--- src/rtl/med_filter.sv ---
// Streaming 3/5-tap median / outlier-replace filter with optional decimation.
// Latency is fixed at 2 cycles from sample acceptance to med_out_valid.
module med_filter #(
    parameter int MSB = 15
) (
    input  logic         clk,
    input  logic         rst_n,
    input  logic [MSB:0] medregs_med_reg_data_out0,
    input  logic [MSB:0] medregs_med_reg_data_out1,
    input  logic [MSB:0] medregs_med_reg_data_out2,
    input  logic         med_in_valid,
    input  logic [MSB:0] med_in_data,
    output logic         med_out_valid,
    output logic [MSB:0] med_out_data,
    output logic         med_out_outlier,
    output logic [15:0]  med_out_cnt
);

    typedef logic [MSB:0] smp_t;
    localparam int SW = MSB + 1;

    function automatic smp_t fmin(input smp_t a, input smp_t b);
        return (a < b) ? a : b;
    endfunction

    function automatic smp_t fmax(input smp_t a, input smp_t b);
        return (a < b) ? b : a;
    endfunction

    logic       cfg_en, cfg_win5, cfg_mode;
    logic [7:0] cfg_dec;
    smp_t       cfg_thr;
    logic       unused_cfg;

    assign cfg_en     = medregs_med_reg_data_out0[0];
    assign cfg_win5   = medregs_med_reg_data_out0[1];
    assign cfg_mode   = medregs_med_reg_data_out0[2];
    assign cfg_dec    = medregs_med_reg_data_out1[7:0];
    assign cfg_thr    = medregs_med_reg_data_out2;
    assign unused_cfg = ^{medregs_med_reg_data_out0[MSB:3], medregs_med_reg_data_out1[MSB:8]};

    // Stage 0: history, fill tracking and eligibility
    smp_t       h_q [5];
    logic [2:0] fill_q, fill_d;
    logic       win5_q;
    logic       p_q, p_win5_q;
    logic       accept, win_chg, eligible;
    logic [2:0] need;

    always_comb begin
        accept  = med_in_valid & cfg_en;
        win_chg = cfg_en & (cfg_win5 != win5_q);
        fill_d  = fill_q;
        if (!cfg_en) begin
            fill_d = 3'd0;
        end else if (win_chg) begin
            fill_d = {2'b00, accept};
        end else if (accept && (fill_q != 3'd5)) begin
            fill_d = fill_q + 3'd1;
        end
        need     = cfg_win5 ? 3'd5 : 3'd3;
        eligible = accept && (fill_d >= need);
    end

    // Stage 1: pair sorts reduce both window sizes to a 3-input median problem.
    // For 5 taps, the smaller of the pair minima and the larger of the pair maxima
    // can never be the median, so only three candidates survive.
    smp_t       lo01, hi01, lo23, hi23;
    smp_t       s1_lo_d, s1_hi_d, s1_e_d, s1_c_d;
    logic [7:0] deff, dc_q, dc_d;
    logic       emit;

    always_comb begin
        lo01 = fmin(h_q[0], h_q[1]);
        hi01 = fmax(h_q[0], h_q[1]);
        lo23 = fmin(h_q[2], h_q[3]);
        hi23 = fmax(h_q[2], h_q[3]);
        if (p_win5_q) begin
            s1_lo_d = fmax(lo01, lo23);
            s1_hi_d = fmin(hi01, hi23);
            s1_e_d  = h_q[4];
            s1_c_d  = h_q[2];
        end else begin
            s1_lo_d = lo01;
            s1_hi_d = hi01;
            s1_e_d  = h_q[2];
            s1_c_d  = h_q[1];
        end
        deff = (cfg_dec == 8'd0) ? 8'd1 : cfg_dec;
        emit = p_q && (dc_q == 8'd0);
        dc_d = dc_q;
        if (p_q) begin
            dc_d = (dc_q >= deff - 8'd1) ? 8'd0 : dc_q + 8'd1;
        end
        if (!cfg_en || win_chg) begin
            dc_d = 8'd0;
        end
    end

    logic s1_v_q, s1_mode_q;
    smp_t s1_lo_q, s1_hi_q, s1_e_q, s1_c_q, s1_thr_q;

    // Stage 2: final median, |centre - median| and output select
    smp_t    med, mag, out_sel;
    logic    outl;
    logic [SW:0] diff_s;

    always_comb begin
        med     = fmax(fmin(s1_lo_q, s1_hi_q), fmin(fmax(s1_lo_q, s1_hi_q), s1_e_q));
        diff_s  = {1'b0, s1_c_q} - {1'b0, med};
        mag     = diff_s[SW] ? (~diff_s[MSB:0] + smp_t'(1)) : diff_s[MSB:0];
        outl    = mag > s1_thr_q;
        out_sel = (!s1_mode_q || outl) ? med : s1_c_q;
    end

    always_ff @(posedge clk or negedge rst_n) begin
        if (!rst_n) begin
            for (int i = 0; i < 5; i++) h_q[i] <= '0;
            fill_q          <= 3'd0;
            win5_q          <= 1'b0;
            dc_q            <= 8'd0;
            p_q             <= 1'b0;
            p_win5_q        <= 1'b0;
            s1_v_q          <= 1'b0;
            s1_mode_q       <= 1'b0;
            s1_lo_q         <= '0;
            s1_hi_q         <= '0;
            s1_e_q          <= '0;
            s1_c_q          <= '0;
            s1_thr_q        <= '0;
            med_out_valid   <= 1'b0;
            med_out_data    <= '0;
            med_out_outlier <= 1'b0;
            med_out_cnt     <= 16'd0;
        end else begin
            if (accept) begin
                h_q[0] <= med_in_data;
                for (int i = 1; i < 5; i++) h_q[i] <= h_q[i-1];
            end
            fill_q   <= fill_d;
            win5_q   <= cfg_win5;
            dc_q     <= dc_d;
            p_q      <= eligible;
            p_win5_q <= cfg_win5;

            s1_v_q <= emit;
            if (p_q) begin
                s1_lo_q   <= s1_lo_d;
                s1_hi_q   <= s1_hi_d;
                s1_e_q    <= s1_e_d;
                s1_c_q    <= s1_c_d;
                s1_mode_q <= cfg_mode;
                s1_thr_q  <= cfg_thr;
            end

            med_out_valid <= s1_v_q;
            if (s1_v_q) begin
                med_out_data    <= out_sel;
                med_out_outlier <= outl;
                med_out_cnt     <= med_out_cnt + 16'd1;
            end
        end
    end

endmodule

--- config.mk ---
export PLATFORM = ihp-sg13g2
export DESIGN_NAME = med_filter
export DESIGN_NICKNAME = d
export VERILOG_FILES = /design/src/rtl/med_filter.sv
export SDC_FILE = /design/constraint.sdc
export NUM_CORES = 1
export LEC_CHECK = 0
export BUFFER_PORTS_ARGS = -buffer_cell sg13g2_buf_2
export CORE_MARGIN = 20
export CORE_UTILIZATION = 30
export DETAILED_ROUTE_END_ITERATION = 6
export SYNTH_ARGS = -nofsm -noshare
export SYNTH_HDL_FRONTEND = slang
export SYNTH_SLANG_ARGS = --single-unit
export TNS_END_PERCENT = 30
--- constraint.sdc ---
create_clock -name clk -period 10 [get_ports clk]
set_input_delay 1 -clock clk [delete_from_list [all_inputs] [get_ports clk]]
set_output_delay 1 -clock clk [all_outputs]
set_load 0.01 [all_outputs]
==> impl_metrics.csv <==
group,metric,value,unit
run_status,status,"finished, final reports clean",
setup_path,crit_family,"compound AO/OA/AOI/OAI gates",
synthesis,synth_comb_area_leader,"simple AND/OR/NAND/NOR gates",
floorplanning,rows,82,
drt,wire_per_inst,26.7,µm
synthesis,syn_nets,2166,
clock_tree,cts_resized,0,
place,pre_cts_slack,1850,ps
setup_path,startpoint_type,"register",
global_route,grt_use_total,0.0563,
sta,max_freq,122,MHz
sta,rsz0062_at_grt,"no",
synthesis,yosysTopAreaCellShare,0.344,
sta,drv_fanout,0,
layout,mostFrequentLayoutCells,"o21ai_1 (278), nand2_1 (237), mux2_1 (211), dfrbpq_1 (209), buf_1 (157)",
synthesis,synth_compound_area_frac,0.171,
place,hpwl,45.8,mm
worst_hold_path,worstHoldStart,"h_q[15]",
synthesis,ys_types,39,
layout,n_antenna_cell,0,
setup_path,cp-end-kind,"register",
floorplanning,core,0.0975,mm²
sta,final.setup.worst_slack,1800,ps
drt,wirelength,56.6,mm
clock_tree,root_buffer,"buf_16",
floorplanning,die_area,0.126,mm²
clock_tree,cts_hold_buf,0,
clock_tree,clock_latency,260,ps
sta,fin_setup_tns,0,ps
clock_tree,htree_num_levels,2,
synthesis,synth_xor_area_frac,0.0351,
setup_path,worst-r2r-setup-slack,1800,ps
synthesis,synth_largest_area_cell,"dfrbpq_1",
setup_path,crit_type,"reg -> reg",
place,gp_congestion,0.474,
clock_tree,cts_tree,"built",
sta,worst_pin_slew,826,ps
setup_path,worst-path-buf-inv,11,
clock_tree,clock-sinks,209,
drt,drtIter0Drc,860,
drt,drt_first_pass_iters,4,
global_route,grt_max_degree,9,
setup_path,timing.rr.start,"s1_hi_q[2]",
sta,finalSetupViolations,0,
synthesis,synth_area,0.0298,mm²
synthesis,synthSimpleGateAreaFrac,0.208,
floorplanning,fp.dieH,355,µm
layout,layout-drive-gt1-share,0.0628,
layout,area_delta_synth_final,2.49,%
setup_path,crit_top_cell,"buf_1",
global_route,globalRoutemetal4Util,0.000599,
drt,drc_errors,0,
setup_path,cp.required,10140,ps
clock_tree,cts_buffers,32,
floorplanning,ios,101,
worst_hold_path,hold_path_end,"h_q[15]",
run,drv_cap,0,
sta,slew_headroom,0.671,
layout,final_common_cell,"o21ai_1",
global_route,antenna_found_initial,0,
setup_path,r2r.worst_path.cells,44,
floorplanning,fp.dieW,355,µm
drt,viasPerCell,6.62,
sta,hold_viol,0,
sta,fin_crit_sh,0.820,
setup_path,arrival,8340,ps
global_route,top_usage_layer,"Metal2",
floorplanning,start_util,0.306,
setup_path,r2r-end,"med_out_data[4]",
worst_hold_path,min_delay_path_depth,2,
clock_tree,clock_path_buffers,3,
setup_path,critPathMaxStageDelay,420,ps
drt,vias,14000,
sta,final-max-slew-violation-count,0,
layout,final_nets,2184,
layout,fin_util,0.313,
setup_path,cp_slowest_cell,"a221oi_1",
sta,fin_worst_skew,13.4,ps
layout,fill_cells,6431,
global_route,grt_util_metal2,0.133,
global_route,overflow,0,
sta,fin_crit,8200,ps
synthesis,syn_area_per_cell,14.2,µm²
drt,route.antenna.remaining_nets,0,
synthesis,ys_seq_area_frac,0.344,
synthesis,synthMuxAreaShare,0.130,
global_route,grt.metal3_usage,0.0956,
floorplanning,tap_cells,0,
worst_hold_path,min_path_type,"reg -> reg",
synthesis,syn_inst,2099,
synthesis,synth.top_cells.by_area,"dfrbpq_1 (34%), mux2_1 (13%), o21ai_1 (8.5%), nand2_1 (5.8%), buf_1 (3.9%)",
clock_tree,clkSlewWorstSetupHoldPaths,30,ps
synthesis,ys_seq_elements,209,
setup_path,critPathMaxFanout,8,
global_route,grt_pass1_wl,88.4,mm
place,portBuffers,79,
clock_tree,postCtsSetupRepairBufs,0,
synthesis,yosysWarnings,1,
global_route,grt_pass1_vias,13800,
==> final cells by class <==
type / instances / area [µm²] / share of cell area
multi-input combinational: 1513 / 16200 / 0.530
clock buffer: 34 / 1540 / 0.0505
timing repair buffer: 236 / 1860 / 0.0608
sequential: 209 / 10200 / 0.336
inverter: 125 / 686 / 0.0225
clock inverter: 1 / 5.44 / 0.000178
==> registers in the layout (all words and copies together), names as in the netlist, 3 cells and up <==
signal,cells
med_out_data,16
s1_hi_q,16
s1_c_q,16
fill_q,3
dc_q,8
s1_lo_q,16
med_out_cnt,16
s1_e_q,16
h_q,80
s1_thr_q,16
==> tightest hold or removal path, cell delays in order (launching register included) <==
cell	delay (ps)
dfrbpq_1	170
nand2_1	30
o21ai_1	40
==> logic make-up (layout without fill, tap and decap cells) <==
logic type      Yosys count  count (layout)
mux                     213             213
buf+inv                 377             396
xor+xnor                 72              72
simple gates            713             713
flops                   209             209
compound gates          515             515
==> metal layers <==
layer | routed length, µm | up-vias | share of wire
Metal1 | - | 7336 | -
Metal3 | 26500 | 317 | 0.47
Metal4 | 1680 | 0 | 0.030
Metal5 | 0 | - | 0
Metal2 | 28500 | 6378 | 0.50
==> worst max path at each step <==
stage	from	end	slack (ps)	cells after the start
CTS	s1_hi_q[2]	med_out_data[8]	1850	44
global route	s1_hi_q[1]	med_out_data[8]	1040	44
detailed placement	s1_hi_q[2]	med_out_data[5]	1850	44
floorplan	s1_lo_q[1]	med_out_data[10]	4660	47
finish	s1_hi_q[2]	med_out_data[4]	1800	44
global placement	s1_hi_q[1]	med_out_data[5]	2050	44
==> stage by stage <==
stage | area [µm²] | hold WS (ps) | cells
floorplan | 29800 | 192 | 2099
global placement | 29000 | 272 | 2083
detailed placement | 29000 | 276 | 2083
CTS | 30500 | 283 | 2118
global route | 30500 | 291 | 2118
finish | 30500 | 278 | 2118
==> synth_stat cells (all sizes together) <==
master and instances:
nand3 43, nand4 30, a21oi 111, nor3 33, mux2 213, xnor2 50, and2 27, a221oi 33
nand3b 17, nor2b 36, or3 13, nand2 239, nor2 141, dfrbpq 209, xor2 22, a21o 35
and4 7, or2 18, nor4 12, buf 252, nand2b 74, or4 14, a22oi 58, inv 125
and3 9, o21ai 278
Power is not shown: default switching activity piles up to over one toggle a cycle in this logic, so the estimate is an artifact.
